--- src/rtl/store_pkg.sv ---
// Shared types and constants for the store alignment buffer.
// Optional big-endian lane mapping is selected with the SAB_BIG_ENDIAN_EN macro.
package store_pkg;

    typedef enum logic [1:0] {
        SZ_BYTE    = 2'b00,
        SZ_HALF    = 2'b01,
        SZ_WORD    = 2'b10,
        SZ_ILLEGAL = 2'b11
    } store_size_t;

    // Widest byte address a queued entry can carry; the top narrows it to ADDR_W.
    localparam int ENTRY_ADDR_W = 32;

    localparam logic [3:0] BE_ALL  = 4'b1111;
    localparam logic [3:0] BE_NONE = 4'b0000;

    typedef struct packed {
        logic [ENTRY_ADDR_W-1:0] addr;
        logic [31:0]             wdata;
        logic [3:0]              be;
    } store_entry_t;

endpackage

--- src/rtl/store_lane_pack.sv ---
// Combinational store narrowing: replicates store data across the 32-bit lanes,
// builds byte enables and flags misaligned/illegal sizes. SAB_BIG_ENDIAN_EN flips lane order.
module store_lane_pack
    import store_pkg::*;
(
    input  logic [1:0]  size,
    input  logic [1:0]  addr_lo,
    input  logic [31:0] data,
    output logic [31:0] wdata,
    output logic [3:0]  be,
    output logic        misaligned
);

    always_comb begin
        wdata      = data;
        be         = BE_NONE;
        misaligned = 1'b0;
        case (size)
            SZ_BYTE: begin
                wdata = {4{data[7:0]}};
`ifdef SAB_BIG_ENDIAN_EN
                be    = 4'b1000 >> addr_lo;
`else
                be    = 4'b0001 << addr_lo;
`endif
            end
            SZ_HALF: begin
                wdata      = {2{data[15:0]}};
                misaligned = addr_lo[0];
`ifdef SAB_BIG_ENDIAN_EN
                be         = addr_lo[1] ? 4'b0011 : 4'b1100;
`else
                be         = addr_lo[1] ? 4'b1100 : 4'b0011;
`endif
            end
            SZ_WORD: begin
                wdata      = data;
                be         = BE_ALL;
                misaligned = (addr_lo != 2'b00);
            end
            default: begin
                misaligned = 1'b1;
            end
        endcase
    end

endmodule

--- src/rtl/store_align_buffer.sv ---
// Store alignment buffer: packs CPU stores onto memory byte lanes and queues them in a
// DEPTH-entry FIFO drained over valid/ready. Lane order follows SAB_BIG_ENDIAN_EN (see store_lane_pack).
module store_align_buffer
    import store_pkg::*;
#(
    parameter int DEPTH  = 4,
    parameter int ADDR_W = 32
) (
    input  logic                     clk,
    input  logic                     rst_n,
    input  logic                     st_valid,
    output logic                     st_ready,
    input  logic [ADDR_W-1:0]        st_addr,
    input  logic [31:0]              st_data,
    input  logic [1:0]               st_size,
    output logic                     mem_valid,
    input  logic                     mem_ready,
    output logic [ADDR_W-1:0]        mem_addr,
    output logic [31:0]              mem_wdata,
    output logic [3:0]               mem_be,
    output logic                     misalign_err,
    output logic [$clog2(DEPTH):0]   count
);

    localparam int PTR_W = $clog2(DEPTH);
    localparam int CNT_W = PTR_W + 1;

    store_entry_t          slots [DEPTH];
    store_entry_t          new_entry;
    store_entry_t          head;
    logic [PTR_W-1:0]      wr_ptr;
    logic [PTR_W-1:0]      rd_ptr;
    logic [CNT_W-1:0]      count_q;
    logic                  err_q;

    logic [31:0]           pack_wdata;
    logic [3:0]            pack_be;
    logic                  pack_misaligned;
    logic [ADDR_W-1:0]     word_addr;

    logic                  full;
    logic                  empty;
    logic                  accept;
    logic                  enq;
    logic                  deq;

    store_lane_pack u_pack (
        .size       (st_size),
        .addr_lo    (st_addr[1:0]),
        .data       (st_data),
        .wdata      (pack_wdata),
        .be         (pack_be),
        .misaligned (pack_misaligned)
    );

    assign word_addr = {st_addr[ADDR_W-1:2], 2'b00};

    always_comb begin
        new_entry       = '0;
        new_entry.addr  = ENTRY_ADDR_W'(word_addr);
        new_entry.wdata = pack_wdata;
        new_entry.be    = pack_be;
    end

    // Full blocks enqueue even when the head drains this cycle: no pass-through on full.
    assign full     = (count_q == CNT_W'(DEPTH));
    assign empty    = (count_q == '0);
    assign st_ready = !full;
    assign accept   = st_valid && st_ready;
    assign enq      = accept && !pack_misaligned;
    assign deq      = !empty && mem_ready;

    always_ff @(posedge clk or negedge rst_n) begin
        if (!rst_n) begin
            wr_ptr  <= '0;
            rd_ptr  <= '0;
            count_q <= '0;
            err_q   <= 1'b0;
            for (int i = 0; i < DEPTH; i++) begin
                slots[i] <= '0;
            end
        end else begin
            err_q <= accept && pack_misaligned;
            if (enq) begin
                slots[wr_ptr] <= new_entry;
                wr_ptr        <= wr_ptr + 1'b1;
            end
            if (deq) begin
                rd_ptr <= rd_ptr + 1'b1;
            end
            case ({enq, deq})
                2'b10:   count_q <= count_q + 1'b1;
                2'b01:   count_q <= count_q - 1'b1;
                default: count_q <= count_q;
            endcase
        end
    end

    // Head is read straight from storage, so mem_* holds while the memory stalls.
    assign head         = slots[rd_ptr];
    assign mem_valid    = !empty;
    assign mem_addr     = ADDR_W'(head.addr);
    assign mem_wdata    = head.wdata;
    assign mem_be       = head.be;
    assign misalign_err = err_q;
    assign count        = count_q;

endmodule
--- config.mk ---
export PLATFORM = asap7
export DESIGN_NAME = store_align_buffer
export DESIGN_NICKNAME = d
export VERILOG_FILES = /design/src/rtl/store_pkg.sv /design/src/rtl/store_lane_pack.sv /design/src/rtl/store_align_buffer.sv
export SDC_FILE = /design/constraint.sdc
export NUM_CORES = 1
export LEC_CHECK = 0
export BUFFER_PORTS_ARGS = -buffer_cell BUFx2_ASAP7_75t_R
export CORE_AREA = 1 1 25.9 26.1
export CORNER = TC
export CTS_CLUSTER_SIZE = 25
export DETAILED_ROUTE_END_ITERATION = 10
export DIE_AREA = 0 0 26.9 27.1
export PLACE_DENSITY = 0.6
export SLEW_MARGIN = 20
export SYNTH_ARGS = -nofsm -noshare
export SYNTH_HDL_FRONTEND = slang
export SYNTH_SLANG_ARGS = --single-unit
--- constraint.sdc ---
# times in ps, capacitances in fF
create_clock -name clk -period 310 [get_ports clk]
set_input_delay 62 -clock clk [delete_from_list [all_inputs] [get_ports clk]]
set_output_delay 62 -clock clk [all_outputs]
set_load 1 [all_outputs]
--- asap7_excerpts/config.mk ---
# Excerpt of asap7/config.mk
# The design's config.mk overrides what is set with ?=.
export DONT_USE_CELLS          = *x1p*_ASAP7* *xp*_ASAP7*
export DONT_USE_CELLS          += SDF* ICG*
export IO_PLACER_H             ?= M4
export IO_PLACER_V             ?= M5
export MIN_ROUTING_LAYER       ?= M2
export MIN_CLK_ROUTING_LAYER   ?= M4
export MAX_ROUTING_LAYER       ?= M7
--- asap7_excerpts/tech.lef ---
# Excerpt of asap7/lef/asap7_tech_1x_201209.lef
LAYER M2
  TYPE ROUTING ;
  DIRECTION HORIZONTAL ;
  WIDTH 0.018 ;
  PITCH 0.045 0.036 ;
END M2
LAYER M3
  TYPE ROUTING ;
  DIRECTION VERTICAL ;
  PITCH 0.036 ;
  WIDTH 0.018 ;
END M3
LAYER M4
  TYPE ROUTING ;
  DIRECTION HORIZONTAL ;
  PITCH 0.048 ;
  WIDTH 0.024 ;
END M4
LAYER M5
  TYPE ROUTING ;
  DIRECTION VERTICAL ;
  PITCH 0.048 ;
  WIDTH 0.024 ;
END M5
LAYER M6
  TYPE ROUTING ;
  DIRECTION HORIZONTAL ;
  PITCH 0.064 ;
  WIDTH 0.032 ;
END M6
LAYER M7
  TYPE ROUTING ;
  DIRECTION VERTICAL ;
  PITCH 0.064 ;
  WIDTH 0.032 ;
  TYPE ROUTING ;
  DIRECTION VERTICAL ;
END M7
# Excerpt of asap7/lef/asap7sc7p5t_28_R_1x_220121a.lef
SITE asap7sc7p5t
  CLASS CORE ;
  SIZE 0.054 BY 0.270 ;
END asap7sc7p5t
--- asap7_excerpts/setRC.tcl ---
# Excerpt of asap7/setRC.tcl
# Resistance in kohm and capacitance in fF, per um of wire. Final timing uses extracted values instead.
set_layer_rc -layer M2 -resistance 4.62311E-02 -capacitance 1.84542E-01
set_layer_rc -layer M3 -resistance 3.63251E-02 -capacitance 1.53955E-01
set_layer_rc -layer M4 -resistance 2.03083E-02 -capacitance 1.89434E-01
set_layer_rc -layer M5 -resistance 1.93005E-02 -capacitance 1.71593E-01
set_layer_rc -layer M6 -resistance 1.18619E-02 -capacitance 1.76146E-01
set_layer_rc -layer M7 -resistance 1.25311E-02 -capacitance 1.47030E-01
set_wire_rc -signal -resistance 3.23151E-02 -capacitance 1.73323E-01
set_wire_rc -clock -resistance 5.13971E-02 -capacitance 1.44549E-01
--- asap7_excerpts/cells.lib ---
/* Excerpt of the cell library that the flow read, with its values unchanged. It holds, for a
   selection of cell families, the type with the most total area after synthesis (run 1). It also
   covers part of the worst setup path after synthesis (run 1). Delay tables are given for some arcs
   of that path, cut to the rows and columns near its slews and loads. Where several tables fit an
   arc's edges, the slowest sets its delay; tables that set no delay on this path are left out.
   Further tables are examples, with their first few index points only. Units and nominal
   conditions, the same in each file, are given once. Other cells, attributes and tables are
   omitted. */
/* asap7/lib/NLDM/asap7sc7p5t_AO_RVT_TT_nldm_211120.lib.gz */
library (asap7sc7p5t_AO_RVT_TT_nldm_211120) {
  delay_model : table_lookup;
  capacitive_load_unit (1,ff);
  leakage_power_unit : "1pW";
  time_unit : "1ps";
  voltage_unit : "1V";
  nom_temperature : 25;
  nom_voltage : 0.7;
  operating_conditions (PVT_0P7V_25C) {
    process : 1;
    temperature : 25;
    voltage : 0.7;
  }
  lu_table_template (delay_template_7x7_x1) {
    variable_1 : input_net_transition;
    variable_2 : total_output_net_capacitance;
  }
  power_lut_template (power_template_7x7_x1) {
    variable_1 : input_transition_time;
    variable_2 : total_output_net_capacitance;
  }
  cell (AO21x1_ASAP7_75t_R) {
    area : 0.08748;
    leakage_power () {
      value : 121.333;
    }
    pin (Y) {
      direction : output;
      function : "(A1 * A2) + (B)";
      internal_power () {
        related_pin : "B";
        when : "(!A1 * !A2)";
        rise_power (power_template_7x7_x1) {
          index_1 ("5, 10");
          index_2 ("0.72, 1.44");
          values ( \
            "0.101072, 0.105126", \
            "0.096912, 0.100737" \
          );
        }
      }
    }
    pin (A1) {
      direction : input;
      capacitance : 0.556025;
    }
    pin (A2) {
      direction : input;
      capacitance : 0.57002;
    }
    pin (B) {
      direction : input;
      capacitance : 0.570737;
    }
  }
  cell (AOI221x1_ASAP7_75t_R) {
    area : 0.20412;
    pin (Y) {
      direction : output;
      function : "(!A1 * !B1 * !C) + (!A1 * !B2 * !C) + (!A2 * !B1 * !C) + (!A2 * !B2 * !C)";
      timing () {
        related_pin : "A2";
        timing_sense : negative_unate;
        timing_type : combinational;
        when : "(A1 * !B1 * !B2 * !C)";
        cell_fall (delay_template_7x7_x1) {
          index_1 ("5, 10, 20");
          index_2 ("2.88, 5.76");
          values ( \
            "28.3713, 44.9646", \
            "29.5401, 46.1086", \
            "31.8487, 48.5626" \
          );
        }
      }
    }
    pin (A1) {
      direction : input;
      capacitance : 0.882277;
    }
    pin (A2) {
      direction : input;
      capacitance : 0.835462;
    }
    pin (B1) {
      direction : input;
      capacitance : 0.88196;
    }
    pin (B2) {
      direction : input;
      capacitance : 0.841105;
    }
    pin (C) {
      direction : input;
      capacitance : 0.869254;
    }
  }
}
/* asap7/lib/NLDM/asap7sc7p5t_INVBUF_RVT_TT_nldm_220122.lib.gz */
library (asap7sc7p5t_INVBUF_RVT_TT_nldm_211120) {
  lu_table_template (delay_template_7x7_x1) {
    variable_1 : input_net_transition;
    variable_2 : total_output_net_capacitance;
  }
  cell (BUFx2_ASAP7_75t_R) {
    area : 0.0729;
    leakage_power () {
      value : 136.426;
    }
    pin (Y) {
      direction : output;
      function : "A";
      timing () {
        related_pin : "A";
        timing_sense : positive_unate;
        timing_type : combinational;
        cell_rise (delay_template_7x7_x1) {
          index_1 ("40, 80");
          index_2 ("2.88, 5.76");
          values ( \
            "31.04, 37.1229", \
            "38.488, 44.615" \
          );
        }
      }
    }
    pin (A) {
      direction : input;
      capacitance : 0.534279;
    }
  }
  cell (BUFx3_ASAP7_75t_R) {
    area : 0.08748;
    pin (Y) {
      direction : output;
      function : "A";
      timing () {
        related_pin : "A";
        timing_sense : positive_unate;
        timing_type : combinational;
        cell_rise (delay_template_7x7_x1) {
          index_1 ("20, 40");
          index_2 ("5.76, 11.52");
          values ( \
            "26.961, 34.7612", \
            "32.3295, 40.228" \
          );
        }
      }
    }
    pin (A) {
      direction : input;
      capacitance : 0.62959;
    }
  }
}
/* asap7/lib/NLDM/asap7sc7p5t_OA_RVT_TT_nldm_211120.lib.gz */
library (asap7sc7p5t_OA_RVT_TT_nldm_211120) {
  lu_table_template (delay_template_7x7_x1) {
    variable_1 : input_net_transition;
    variable_2 : total_output_net_capacitance;
  }
  cell (OA21x2_ASAP7_75t_R) {
    area : 0.10206;
    pin (Y) {
      direction : output;
      function : "(A1 * B) + (A2 * B)";
      timing () {
        related_pin : "A2";
        timing_sense : positive_unate;
        timing_type : combinational;
        cell_rise (delay_template_7x7_x1) {
          index_1 ("20, 40");
          index_2 ("1.44, 2.88");
          values ( \
            "25.0815, 28.7889", \
            "30.4579, 34.2161" \
          );
        }
      }
    }
    pin (A1) {
      direction : input;
      capacitance : 0.554684;
    }
    pin (A2) {
      direction : input;
      capacitance : 0.584891;
    }
    pin (B) {
      direction : input;
      capacitance : 0.572654;
    }
  }
  cell (OAI21x1_ASAP7_75t_R) {
    area : 0.11664;
    leakage_power () {
      value : 140.085;
    }
    pin (Y) {
      direction : output;
      function : "(!A1 * !A2) + (!B)";
    }
    pin (A1) {
      direction : input;
      capacitance : 1.1124;
    }
    pin (A2) {
      direction : input;
      capacitance : 0.952497;
    }
    pin (B) {
      direction : input;
      capacitance : 1.25069;
    }
  }
}
/* asap7/lib/NLDM/asap7sc7p5t_SEQ_RVT_TT_nldm_220123.lib */
library (asap7sc7p5t_SEQ_RVT_TT_nldm_220123) {
  lu_table_template (delay_template_7x7) {
    variable_1 : input_net_transition;
    variable_2 : total_output_net_capacitance;
  }
  power_lut_template (passive_power_template_7x1) {
    variable_1 : input_transition_time;
  }
  cell (DFFASRHQNx1_ASAP7_75t_R) {
    area : 0.37908;
    leakage_power () {
      value : 288.555;
    }
    pin (QN) {
      direction : output;
      function : "IQN";
      timing () {
        related_pin : "CLK";
        timing_sense : non_unate;
        timing_type : rising_edge;
        cell_rise (delay_template_7x7) {
          index_1 ("5, 10");
          index_2 ("2.88, 5.76, 11.52");
          values ( \
            "65.0016, 79.1087, 103.387", \
            "66.7304, 80.8384, 105.117" \
          );
        }
      }
    }
    pin (CLK) {
      direction : input;
      capacitance : 0.462899;
      internal_power () {
        when : "(!D * !RESETN * !SETN * !QN)";
        rise_power (passive_power_template_7x1) {
          index_1 ("5, 10, 20");
          values ( \
            "0.267014, 0.264108, 0.259228" \
          );
        }
      }
    }
    pin (D) {
      direction : input;
      capacitance : 0.561679;
    }
    pin (RESETN) {
      direction : input;
      capacitance : 0.73979;
    }
    pin (SETN) {
      direction : input;
      capacitance : 1.07945;
    }
    ff (IQN,IQNN) {
      clear : "!SETN";
      clocked_on : "CLK";
      next_state : "!D";
      preset : "!RESETN";
    }
  }
}
/* asap7/lib/NLDM/asap7sc7p5t_SIMPLE_RVT_TT_nldm_211120.lib.gz */
library (asap7sc7p5t_SIMPLE_RVT_TT_nldm_211120) {
  lu_table_template (delay_template_7x7_x1) {
    variable_1 : input_net_transition;
    variable_2 : total_output_net_capacitance;
  }
  cell (AND2x2_ASAP7_75t_R) {
    area : 0.08748;
    pin (Y) {
      direction : output;
      function : "(A * B)";
      timing () {
        related_pin : "B";
        timing_sense : positive_unate;
        timing_type : combinational;
        cell_rise (delay_template_7x7_x1) {
          index_1 ("40, 80");
          index_2 ("1.44, 2.88");
          values ( \
            "29.1856, 32.8519", \
            "35.9253, 39.6315" \
          );
        }
      }
    }
    pin (A) {
      direction : input;
      capacitance : 0.483326;
    }
    pin (B) {
      direction : input;
      capacitance : 0.526322;
    }
  }
  cell (AND3x1_ASAP7_75t_R) {
    area : 0.08748;
    leakage_power () {
      value : 100.76;
    }
    pin (Y) {
      direction : output;
      function : "(A * B * C)";
    }
    pin (A) {
      direction : input;
      capacitance : 0.589755;
    }
    pin (B) {
      direction : input;
      capacitance : 0.553015;
    }
    pin (C) {
      direction : input;
      capacitance : 0.55229;
    }
  }
  cell (NAND2x1_ASAP7_75t_R) {
    area : 0.08748;
    pin (Y) {
      direction : output;
      function : "(!A) + (!B)";
      timing () {
        related_pin : "A";
        timing_sense : negative_unate;
        timing_type : combinational;
        cell_rise (delay_template_7x7_x1) {
          index_1 ("80, 160, 320");
          index_2 ("1.44, 2.88");
          values ( \
            "34.8475, 43.9521", \
            "48.1528, 60.5689", \
            "67.6185, 84.5849" \
          );
        }
      }
    }
    pin (A) {
      direction : input;
      capacitance : 0.990183;
    }
    pin (B) {
      direction : input;
      capacitance : 0.990331;
    }
  }
}
# Yosys cells after proc, flatten, opt, wreduce, memory -nomap -nowiden
# Cells that the tools add are included.
# word_totals
regBits	280
in_bits	70
out_inout_bits	74
word_cells	54
# op_classes
add_sub_neg	4
order_cmp	3
n_eq_ne	5
shift	1
mux	11
bitwise	2
reduce_logical	12
# ops
cell	n
bitwise mux 272 bit	1
two-way mux 68 bit	3
binary-select mux 68 bit (select 2 bit)	1
demux 68 bit (select 2 bit)	1
case mux 32 bit (2 select lines)	1
case mux 4 bit (3 select lines)	1
>= comparator 3 bit, second input constant	2
inverter 2 -> 3 bit	2
case mux 3 bit (2 select lines)	1
logical AND 1 bit	5
adder 2 x 1 -> 2 bit, second input constant	2
== test 2 x 1 -> 1 bit, second input constant	2
== test 2 bit, second input constant	2
two-way mux 4 bit	1
nonzero test 2 bit	2
left shift 1 x 2 -> 4 bit, first input constant	1
adder 3 x 1 -> 3 bit, second input constant	1
== test 3 bit, second input constant	1
zero test 1 bit	3
zero test 3 bit	1
less-than comparator 3 x 1 -> 1 bit, second input constant	1
case mux 1 bit (3 select lines)	1
subtractor 3 x 1 -> 3 bit, second input constant	1
zero test 2 bit	1

# Longest topological paths before layout
# Gate-level depths: netlist (run 1).
# logic_depth
word_depth	6
ltp_mapped	7
ltp_nobuf	4

# Cells and area by module
# From an unflattened synthesis (run 1), not the netlist that was laid out.
# hier_totals
cells_unflattened	1685
hier_area_um2	227.127
# by_module_without_submodules
module	instances	cells_each	area_per_inst_um2	seq_area_each_um2
store_align_buffer	1	1591	218.787	103.110
store_lane_pack	1	94	8.340	0.000

# Least setup slack after synthesis (run 1)
# OpenSTA, ideal clock, no wires.
# synth_timing
path_type	register to register
from	register count_q[1] (netlist: count[1])
to	register slots[19] (netlist bit)
setup_time_ps	18.8
t_arrival_ps	286.0
t_required_ps	291.2
path_slack_ps	5.2
path_stages_with_launch	7
path_cell_list	DFFASRHQNx1 -> AND2x2 -> AOI221x1 -> NAND2x1 -> BUFx2 -> BUFx3 -> OA21x2
# synth_via
elab_chain_cells	4
# synth_rtl
element	line	source
start: declaration	store_align_buffer.sv:33	logic [CNT_W-1:0] count_q;
start signal: assignment	store_align_buffer.sv:92	2'b10: count_q <= count_q + 1'b1;
start signal: assignment	store_align_buffer.sv:93	2'b01: count_q <= count_q - 1'b1;
start signal: assignment	store_align_buffer.sv:94	default: count_q <= count_q;
== test 3 bit	store_align_buffer.sv:66	assign full = (count_q == CNT_W'(DEPTH));
zero test 1 bit	store_align_buffer.sv:68	assign st_ready = !full;
logical AND 1 bit	store_align_buffer.sv:69	assign accept = st_valid && st_ready;
logical AND 1 bit	store_align_buffer.sv:70	assign enq = accept && !pack_misaligned;
end signal: indexed assignment	store_align_buffer.sv:85	slots[wr_ptr] <= new_entry;
end: declaration	store_align_buffer.sv:28	store_entry_t slots [DEPTH];
# No other way between the ends.
# A chain may end at the register's enable or synchronous reset.

# Worst setup path after layout (run 1)
# layout_timing
from	register rd_ptr[0]
to	output port mem_wdata[0]
# layout_via
elab_chain_cells	4
# layout_rtl
element	line	source
start: declaration	store_align_buffer.sv:32	logic [PTR_W-1:0] rd_ptr;
start signal: assignment	store_align_buffer.sv:89	rd_ptr <= rd_ptr + 1'b1;
inverter 2 -> 3 bit (not written as such)	store_align_buffer.sv:100	assign head = slots[rd_ptr];
binary-select mux 68 bit (select 2 bit)	store_align_buffer.sv:100	
two-way mux 68 bit (not written as such) (2 in a row)	store_align_buffer.sv:100	
end: declaration	store_align_buffer.sv:19	output logic [31:0] mem_wdata,
# No other way between the ends. The select of a mux whose other input is x is not followed.

# Cells and area after synthesis (run 1), for the excerpt's cell types
# synth_cells_by_type
cell	n	area_um2
DFFASRHQNx1	272	103.110
AO21x1	269	23.532
OAI21x1	132	15.396
OA21x2	119	12.145
AND3x1	131	11.460
BUFx2	133	9.696
NAND2x1	91	7.961
AND2x2	10	0.875
AOI221x1	2	0.408
BUFx3	3	0.262
types not in the excerpt (15)	355	29.145
all cells	1517	213.991

# Slew, load and delay along the worst setup path after synthesis (run 1)
# OpenSTA, ideal clock, no wires.
# synth_path_start
path_type	register to register
launch_clock_arrival_ps	0.0
# synth_arcs
cell	arc	edge_in_out	in_slew_ps	fanout	load_fF	cell_delay_ps	t_out_ps
DFFASRHQNx1	CLK -> QN	rise -> rise	0.0	6	4.47	71.1	71.1
AND2x2	B -> Y	rise -> rise	52.6	3	2.25	33.4	104.5
AOI221x1	A2 -> Y	rise -> fall	16.4	7	5.42	45.7	150.2
NAND2x1	A -> Y	fall -> rise	80.2	4	2.14	39.3	189.5
BUFx2	A -> Y	rise -> rise	42.2	10	5.69	37.4	226.8
BUFx3	A -> Y	rise -> rise	29.2	10	8.85	33.6	260.5
OA21x2	A2 -> Y	rise -> rise	30.1	1	0.56	25.5	286.0
# synth_path_end
t_arrival_ps	286.0
t_required_ps	291.2
path_slack_ps	5.2

==> impl_metrics.csv, run 1 <==
group,metric,value,unit
status,status,"finished, violations left",
status,violations,"negative setup slack",
routing,routedLengthm2,2310,µm
global_routing,grt_overflow,0,
routing,route.m3.wl,2850,µm
critical_path,slowest_stage,"DFFASRHQNx1",
critical_path,end_kind,"primary output",
routing,routed_wl,5860,µm
clock_tree,clkLatencyLatePin,90,ps
sta,hold-worst-slack,4.17,ps
sta,fmax,2570,MHz
synthesis,yosys_most_used_dff,"DFFASRHQNx1",
routing,wl_m4,579,µm
final_layout,syn_to_final_growth,20.4,%
floorplanning,core.rowCount,92,
critical_path,worstSetupPathType,"register to primary output",
sta,fin_tns_setup,-4743,ps
synthesis,ys_seq_area_frac,0.482,
critical_path,worstPathRequired,248,ps
synthesis,synth-warning-count,1,
sta,fin_crit_sh,1.26,
critical_path,path_cells,"BUFx6f -> BUFx12f -> BUFx6f -> NAND2x1 -> OA211x2 -> AO21x1 -> BUFx2",
synthesis,syn_area,214,µm²
final_layout,fillers,3016,
sta,skew,9.12,ps
critical_path,arrival,327,ps
job,cap_violations,0,
power_and_ir_drop,power_density,24700,mW/mm²
global_routing,grt_pass1_vias,14504,
floorplanning,fp.dieH,27.1,µm
clock_tree,cts_root_buf,"BUFx8",
placement,port_buffers,141,
synthesis,synthArstFlopShare,1.00,
final_layout,drive_above_1_share,0.275,
sta,hold_violations,0,
floorplanning,die_w,26.9,µm
final_layout,nets,2010,
synthesis,synth-seq-cells,272,
sta,rsz0062_at_grt,"true",
sta,setup_ws,-79.2,ps
clock_tree,cts_tree,"done",
sta,max-slew-margin-rel,0.283,
routing,drc_errors,0,
placement,dpl.hpwl,3590,µm
global_routing,grt_first_pass_wirelength,8640,µm
routing,wl_per_cell,2.74,µm
clock_tree,clockBufferDepth,3,
placement,pre_cts_ws,-15.4,ps
synthesis,synth_cell_types,25,
floorplanning,start_util,0.347,
routing,drt_iter0_drc,373,
synthesis,synthCells,1517,
floorplanning,core,617,µm²
critical_path,cpMostUsedCell,"BUFx6f",
power_and_ir_drop,power_leakage,177,nW
clock_tree,cts_max_level,1,
clock_tree,path_clk_slew,16,ps
final_layout,num_antenna_cells,0,
floorplanning,die_area,729,µm²
routing,first_pass_iters,3,
final_layout,final_cell_area,258,µm²
critical_path,cpPeakStageDelay,59,ps
floorplanning,io_pins,144,
clock_tree,cts.sinks,272,
worst_hold_path,hold_path_class,"input pin to register",
synthesis,synth.avg_cell_area,0.141,µm²
routing,vias,16457,
sta,drv_slew,0,
routing,vias_per_cell,7.70,
routing,drtAntennaViolNets,0,
clock_tree,cts_buffers,18,
placement,place_congestion,0.560,
global_routing,grt_max_degree,74,
sta,setup_viol,66,
critical_path,critPathMaxFanout,9,
critical_path,crit_path_start_kind,"register",
power_and_ir_drop,peakVddDrop,7.14,mV
sta,tightest_slew,229,ps
placement,place_area,241,µm²
global_routing,track_usage,0.0936,
sta,min_period,389,ps
[logic make-up (layout without fill, tap and decap cells)]
kind of cell / Yosys count / in the layout / share of synthesized area
DFF: 272 / 272 / 0.482
xor gates and xnor gates: 6 / 6 / 0.00450
buffers and inverters: 279 / 442 / 0.0758
AOI/OAI and AO/OA: 654 / 654 / 0.313
and+or+nand+nor: 304 / 304 / 0.125
other: 2 / 274 / 0.000409
[final timing paths]
path | startpoint | endpoint | slack, ps | cells past startpoint
worst max-delay path | rd_ptr[0] | mem_wdata[0] | -79 | 7
max in group asynchronous | rst_n | slots[146] | 214 | 3
min in group asynchronous | rst_n | slots[166] | 7 | 3
worst max register to register | count[2] | slots[220] | 6 | 6
worst min register to register | slots[161] | slots[161] | 56 | 1
worst min-delay path | st_addr[21] | slots[125] | 4 | 2
[state kept, by name, summed over array words and instances (netlist names)]
signal and cells:
slots 264, count 3, rd_ptr 2, wr_ptr 2, misalign_err 1
[cells in the mapped netlist (2+ instances only)]
cell | number | share of area
OAI21x1 | 132 | 0.072
AO21x1 | 269 | 0.11
AOI221x1 | 2 | 0.0019
NOR2x1 | 50 | 0.020
OA21x2 | 119 | 0.057
INVx1 | 142 | 0.029
BUFx2 | 133 | 0.045
DFFASRHQNx1 | 272 | 0.48
AND2x2 | 10 | 0.0041
XNOR2x2 | 6 | 0.0045
NAND2x1 | 91 | 0.037
OA211x2 | 74 | 0.040
OR2x2 | 18 | 0.0074
AND3x1 | 131 | 0.054
AOI21x1 | 56 | 0.031
BUFx3 | 3 | 0.0012
[report_power, final]
group	total, mW	switching [mW]	internal [mW]	leakage [nW]
registers	2.13	0.343	1.79	49.3
logic	3.34	1.60	1.74	116
clock network	0.891	0.397	0.494	11.7
[placed cells by master, fill, tap and decap left out, types with 2 or more instances in the layout]
cell	netlist	routed
XNOR2x2	6	6
OAI21x1	132	132
NAND2x2	0	7
BUFx4f	0	9
OR2x2	18	18
BUFx6f	0	26
NAND2x1	91	84
NOR2x1	50	50
INVx2	1	3
BUFx3	3	80
INVx1	142	140
BUFx10	0	7
OA211x2	74	74
AO21x1	269	269
BUFx2	133	124
TIEHIx1	1	272
DFFASRHQNx1	272	272
AND3x1	131	131
AOI221x1	2	2
AOI21x1	56	56
BUFx16f	0	16
BUFx8	0	10
BUFx12f	0	19
TIELOx1	1	2
BUFx4	0	2
OA21x2	119	119
AND2x2	10	10
[metrics by stage]
| step | util | total power, mW | cells |
|---|---|---|---|
| finish | 0.418 | 6.37 | 2136 |
| CTS | 0.413 | 6.27 | 2121 |
| global placement | 0.390 | 5.15 | 2050 |
| floorplan | - | 4.43 | 1789 |
| global route | 0.418 | 6.59 | 2136 |
| detailed placement | 0.390 | 5.17 | 2050 |
[what timing repair did]
action	4_1_cts	5_1_grt
gates cloned	9	7
setup buffers	5	2
hold endpoints to repair	73	9
setup endpoints to repair	66	104
pin swaps	4	8
gates resized for setup	74	48
hold buffers	25	6
[critical path: cells and delay by family, from the launching register on]
kind,cells,cell delay [ps]
flops,1,59
simple gates,1,9
compound gates,2,65
buf+inv,4,99
[metal layers]
metal / GRT usage / share of wire / vias up
M1: - / - / 5725
M2: 0.234 / 0.39 / 9505
M3: 0.190 / 0.49 / 1126
M4: 0.0195 / 0.099 / 101
M5: 0.0121 / 0.020 / 0
M6: 0 / 0 / 0
M7: 0 / 0 / -
[layout make-up]
class | count | area, µm² | area share
tie | 274 | 12.0 | 0.0465
inverter | 143 | 6.30 | 0.0244
clock buffer | 28 | 7.22 | 0.0280
multi-input combinational | 964 | 95.0 | 0.369
clock inverter | 4 | 0.875 | 0.00340
tap | 184 | 5.37 | 0.0208
timing repair buffer | 267 | 27.8 | 0.108
sequential | 272 | 103 | 0.400
(Power assumes the default switching activity.)
==> inputs of run 2 (changes only) <==
PLACE_DENSITY = 0.58   (was 0.6)
clock period = 362 ps   (was 310 ps; I/O delays follow)
==> run 2 against run 1 <==
The run still ends with negative setup slack unresolved. Clock power shrank 23%. Wire length shrank 0.99%. Hold slack gained 4.9 ps. First-iteration DRC count is 9.9% higher. Largest cell class unchanged.
==> impl_metrics.csv, run 2 (same netlist as run 1, synthesis figures left out) <==
group,metric,value,unit
status,status,"finished, violations left",
status,violations,"negative setup slack",
floorplanning,core,617,µm²
global_routing,track_usage,0.0935,
critical_path,cpPeakStageDelay,59,ps
clock_tree,clockBufferDepth,3,
final_layout,syn_to_final_growth,17.3,%
final_layout,num_antenna_cells,0,
critical_path,path_buf_inv,4,
routing,drtAntennaViolNets,0,
placement,dpl.cell_count,2023,
sta,min_period,394,ps
routing,wl_per_cell,2.79,µm
sta,rsz0062_at_grt,"true",
sta,setup_viol,66,
global_routing,grt_max_degree,69,
clock_tree,clkLatencyLatePin,87,ps
sta,drv_slew,0,
final_layout,fillers,3004,
sta,setup_ws,-31.8,ps
final_layout,nets,1952,
critical_path,end_kind,"primary output",
clock_tree,cts_max_level,1,
floorplanning,start_util,0.347,
power_and_ir_drop,peakVddDrop,5.33,mV
floorplanning,fp.dieH,27.1,µm
routing,route.m3.wl,2820,µm
routing,wl_m4,589,µm
global_routing,grt_first_pass_wirelength,8590,µm
critical_path,r2r_slack,29,ps
clock_tree,cts_root_buf,"BUFx8",
critical_path,regToRegStartpoint,"count[1]",
critical_path,arrival,321,ps
final_layout,largest_reg_flops,264,
sta,fin_tns_setup,-1732,ps
floorplanning,core.rowCount,92,
critical_path,path_delay_family,"buffers and inverters",
final_layout,fin_util,0.407,
final_layout,final_cell_area,251,µm²
floorplanning,die_area,729,µm²
placement,dpl.hpwl,3350,µm
critical_path,worstPathRequired,290,ps
critical_path,cpMostUsedCell,"BUFx12f",
sta,fin_crit_sh,1.09,
final_layout,final_cell_mix,"DFFASRHQNx1, TIEHIx1, AO21x1, INVx1, OAI21x1",
job,cap_violations,0,
power_and_ir_drop,power_density,21300,mW/mm²
clock_tree,cts_tree,"done",
floorplanning,io_pins,144,
final_layout,regMostFlops,"slots",
critical_path,critPathMaxFanout,5,
final_layout,multi_input_area,94.9,µm²
sta,tightest_slew,172,ps
critical_path,path_cells,"BUFx6f -> BUFx12f -> BUFx12f -> NAND2x1 -> OA211x2 -> AO21x1 -> BUFx3",
critical_path,reg2reg_to,"slots[151]",
floorplanning,die_w,26.9,µm
sta,hold_violations,0,
placement,place_congestion,0.554,
routing,first_pass_iters,4,
clock_tree,cts_buffers,17,
final_layout,drive_above_1_share,0.252,
global_routing,grt_pass1_vias,14178,
placement,pre_cts_ws,28.0,ps
sta,fmax,2540,MHz
clock_tree,path_clk_slew,16,ps
critical_path,worstSetupPathType,"register to primary output",
routing,vias,16213,
final_layout,final_cells,2076,
power_and_ir_drop,power_leakage,169,nW
routing,routed_wl,5800,µm
routing,drc_errors,0,
placement,place_area,238,µm²
global_routing,grt_overflow,0,
sta,max-slew-margin-rel,0.462,
routing,vias_per_cell,7.81,
routing,drt_iter0_drc,410,
clock_tree,cts.sinks,272,
final_layout,layout.area.seq,103,µm²
critical_path,cp-startpoint,"rd_ptr[0]",
critical_path,reg2reg_depth,6,
sta,skew,9.27,ps
critical_path,slowest_stage,"DFFASRHQNx1",
routing,routedLengthm2,2250,µm
placement,port_buffers,141,
worst_hold_path,hold_path_class,"input pin to async pin",
critical_path,crit_path_start_kind,"register",
## run 2: timing repair
item                                    4_1_cts  5_1_grt
setup buffers                                 2        0
hold buffers                                  1        1
gates cloned                                 20        0
pin swaps                                     3       12
hold endpoints to repair                     15        1
endpoints found under the setup margin       66       66
gates resized for setup                     116        8
## run 2: worst reg2reg max path: stages, from the launching register on
cell	delay, ps
DFFASRHQNx1	80
AND2x2	38
AOI221x1	23
BUFx10	38
NAND2x1	35
BUFx6f	47
OA21x2	49
## run 2: final cells by class
| type | count | area share |
|---|---|---|
| Clock buffer | 26 | 0.0253 |
| Clock inverter | 3 | 0.000871 |
| Inverter | 143 | 0.0251 |
| Multi-Input combinational cell | 964 | 0.378 |
| Sequential cell | 272 | 0.411 |
| Tap cell | 184 | 0.0214 |
| Tie cell | 274 | 0.0477 |
| Timing Repair Buffer | 210 | 0.0908 |
## run 2: stage by stage
step	power, mW	hold slack [ps]
floorplan	3.80	51.2
global placement	4.36	56.1
detailed placement	4.39	56.9
CTS	5.35	2.36
global route	5.53	4.10
finish	5.34	9.09
## run 2: worst max path at each step
stage | to | slack (ps) | cells past startpoint
2_1_floorplan | mem_wdata[22] | 49 | 6
3_3_place_gp | slots[152] | 28 | 7
5_1_grt | mem_wdata[9] | -40 | 7
6_report | mem_wdata[8] | -32 | 7
4_1_cts | mem_wdata[27] | -32 | 7
3_5_place_dp | slots[117] | 28 | 7
## run 2: where the power goes
group / total [mW] / switching, mW / internal (mW)
Combinational: 2.83 / 1.37 / 1.46
Sequential: 1.83 / 0.293 / 1.53
Clock: 0.685 / 0.320 / 0.365
## run 2: layer usage
metal  vias up  track usage  part of all wire
M5           0       0.0143             0.023
M1        5607            -                 -
M6           0            0                 0
M2        9414        0.234              0.39
M7           -            0                 0
M3        1088        0.189              0.49
M4         104       0.0179              0.10
==> inputs of run 3 (changes only) <==
CORE_AREA = 1 1 20.9 21.1   (was 1 1 25.9 26.1)
DIE_AREA = 0 0 21.9 22.1   (was 0 0 26.9 27.1)
PLACE_DENSITY = 0.83   (was 0.58)
clock period = 340 ps   (was 362 ps; I/O delays follow)
==> run 3 against run 2 <==
Via count is 1.8% higher. Cell area up 1.8%. Hold slack got worse by 1.5 ps. Combinational power is 5% higher. First-iteration DRC count up 15%. Utilization rose by 24 points. Largest cell class unchanged. Highest routed layer unchanged. Clock power increased by 23%. The run still ends with negative setup slack unresolved.
==> impl_metrics.csv, run 3 (same netlist as run 1, synthesis figures left out) <==
group,metric,value,unit
final_layout,fin_util,0.644,
sta,min_period,396,ps
status,status,"finished, violations left",
power_and_ir_drop,power_leakage,173,nW
placement,place_congestion,0.568,
floorplanning,core,397,µm²
routing,drtAntennaViolNets,0,
global_routing,grt_first_pass_wirelength,8060,µm
critical_path,worstSetupPathType,"register to primary output",
floorplanning,io_pins,144,
sta,tightest_slew,138,ps
sta,hold_violations,0,
critical_path,arrival,328,ps
clock_tree,cts_tree,"done",
final_layout,largest_reg_flops,264,
critical_path,reg2reg_depth,6,
sta,setup_ws,-56.1,ps
sta,drv_slew,0,
routing,wl_per_cell,2.49,µm
final_layout,syn_to_final_growth,19.4,%
global_routing,track_usage,0.130,
critical_path,worstPathRequired,272,ps
critical_path,end_kind,"primary output",
power_and_ir_drop,peakVddDrop,7.22,mV
floorplanning,die_w,21.9,µm
clock_tree,cts_max_level,2,
critical_path,crit_path_start_kind,"register",
final_layout,drive_above_1_share,0.283,
sta,fin_crit_sh,1.16,
global_routing,grt_pass1_vias,14759,
clock_tree,cts.sinks,272,
final_layout,final_cells,2123,
floorplanning,core.rowCount,74,
routing,routedLengthm2,1590,µm
clock_tree,path_clk_slew,17,ps
routing,drc_errors,0,
final_layout,num_antenna_cells,0,
clock_tree,clkLatencyLatePin,99,ps
sta,skew,8.72,ps
floorplanning,start_util,0.539,
final_layout,regMostFlops,"slots",
clock_tree,clockBufferDepth,3,
final_layout,nets,2019,
final_layout,multi_input_area,94.9,µm²
placement,port_buffers,141,
floorplanning,fp.dieH,22.1,µm
final_layout,layout.area.seq,103,µm²
final_layout,final_cell_area,256,µm²
final_layout,final_cell_mix,"DFFASRHQNx1, TIEHIx1, AO21x1, BUFx2, INVx1",
placement,pre_cts_ws,7.92,ps
status,violations,"negative setup slack",
routing,wl_m4,856,µm
worst_hold_path,hold_path_class,"input pin to register",
routing,first_pass_iters,4,
sta,fin_tns_setup,-3381,ps
placement,place_area,237,µm²
clock_tree,cts_root_buf,"BUFx4",
power_and_ir_drop,power_density,22500,mW/mm²
clock_tree,cts_buffers,34,
critical_path,critPathMaxFanout,8,
sta,max-slew-margin-rel,0.569,
sta,rsz0062_at_grt,"true",
routing,routed_wl,5280,µm
routing,vias_per_cell,7.78,
sta,fmax,2520,MHz
worst_hold_path,worstHoldPathCells,3,
sta,setup_viol,66,
sta,hold-worst-slack,7.57,ps
global_routing,grt_max_degree,68,
power_and_ir_drop,totalPowerFinal,5.76,mW
routing,drt_iter0_drc,472,
global_routing,grt_overflow,0,
floorplanning,die_area,484,µm²
final_layout,fillers,1971,
routing,route.m3.wl,2720,µm
routing,vias,16508,
placement,dpl.cell_count,1997,
job,cap_violations,0,
placement,dpl.hpwl,3250,µm
-- run 3: worst paths after layout --
| path | start | end | slack [ps] |
|---|---|---|---|
| worst max-delay path | rd_ptr[0] | mem_wdata[30] | -56 |
| worst min-delay path | st_data[7] | slots[11] | 8 |
| worst max register to register | count[2] | slots[154] | 30 |
| worst min register to register | slots[162] | slots[162] | 57 |
| max in group asynchronous | rst_n | slots[152] | 223 |
| min in group asynchronous | rst_n | slots[217] | 12 |
-- run 3: area by class of cell --
| class | count | area share |
|---|---|---|
| flip-flops and latches | 272 | 0.403 |
| multi-input cells | 964 | 0.371 |
| repair buffers | 260 | 0.101 |
| tie cells | 274 | 0.0469 |
| clock buffers | 59 | 0.0350 |
| inverters | 143 | 0.0248 |
| well taps | 148 | 0.0169 |
| clock inverters | 3 | 0.000856 |
-- run 3: report_power, final --
group	switching, mW	internal, mW
combinational	1.42	1.54
clock	0.346	0.495
sequential	0.320	1.63
total	2.09	3.67
-- run 3: critical path: stages, from the launching register on --
cell,delay [ps]
DFFASRHQNx1,58
BUFx6f,27
BUFx12f,25
BUFx12f,23
NAND2x2,9
OA211x2,36
AO21x1,27
BUFx3,21
-- run 3: what timing repair did --
action / 4_1_cts / 5_1_grt
setup buffers: 11 / 0
hold buffers: 34 / 1
cloned: 12 / 4
setup endpoints to repair: 66 / 66
pin swaps: 0 / 10
endpoints found under the hold margin: 112 / 2
resized for setup: 85 / 11
-- run 3: layer usage --
layer,vias to the layer above,part of all wire,global-route usage
M1,5757,-,-
M2,9049,0.30,0.304
M3,1563,0.51,0.276
M4,139,0.16,0.0339
M5,0,0.023,0.0226
M6,0,0,0
M7,-,0,0
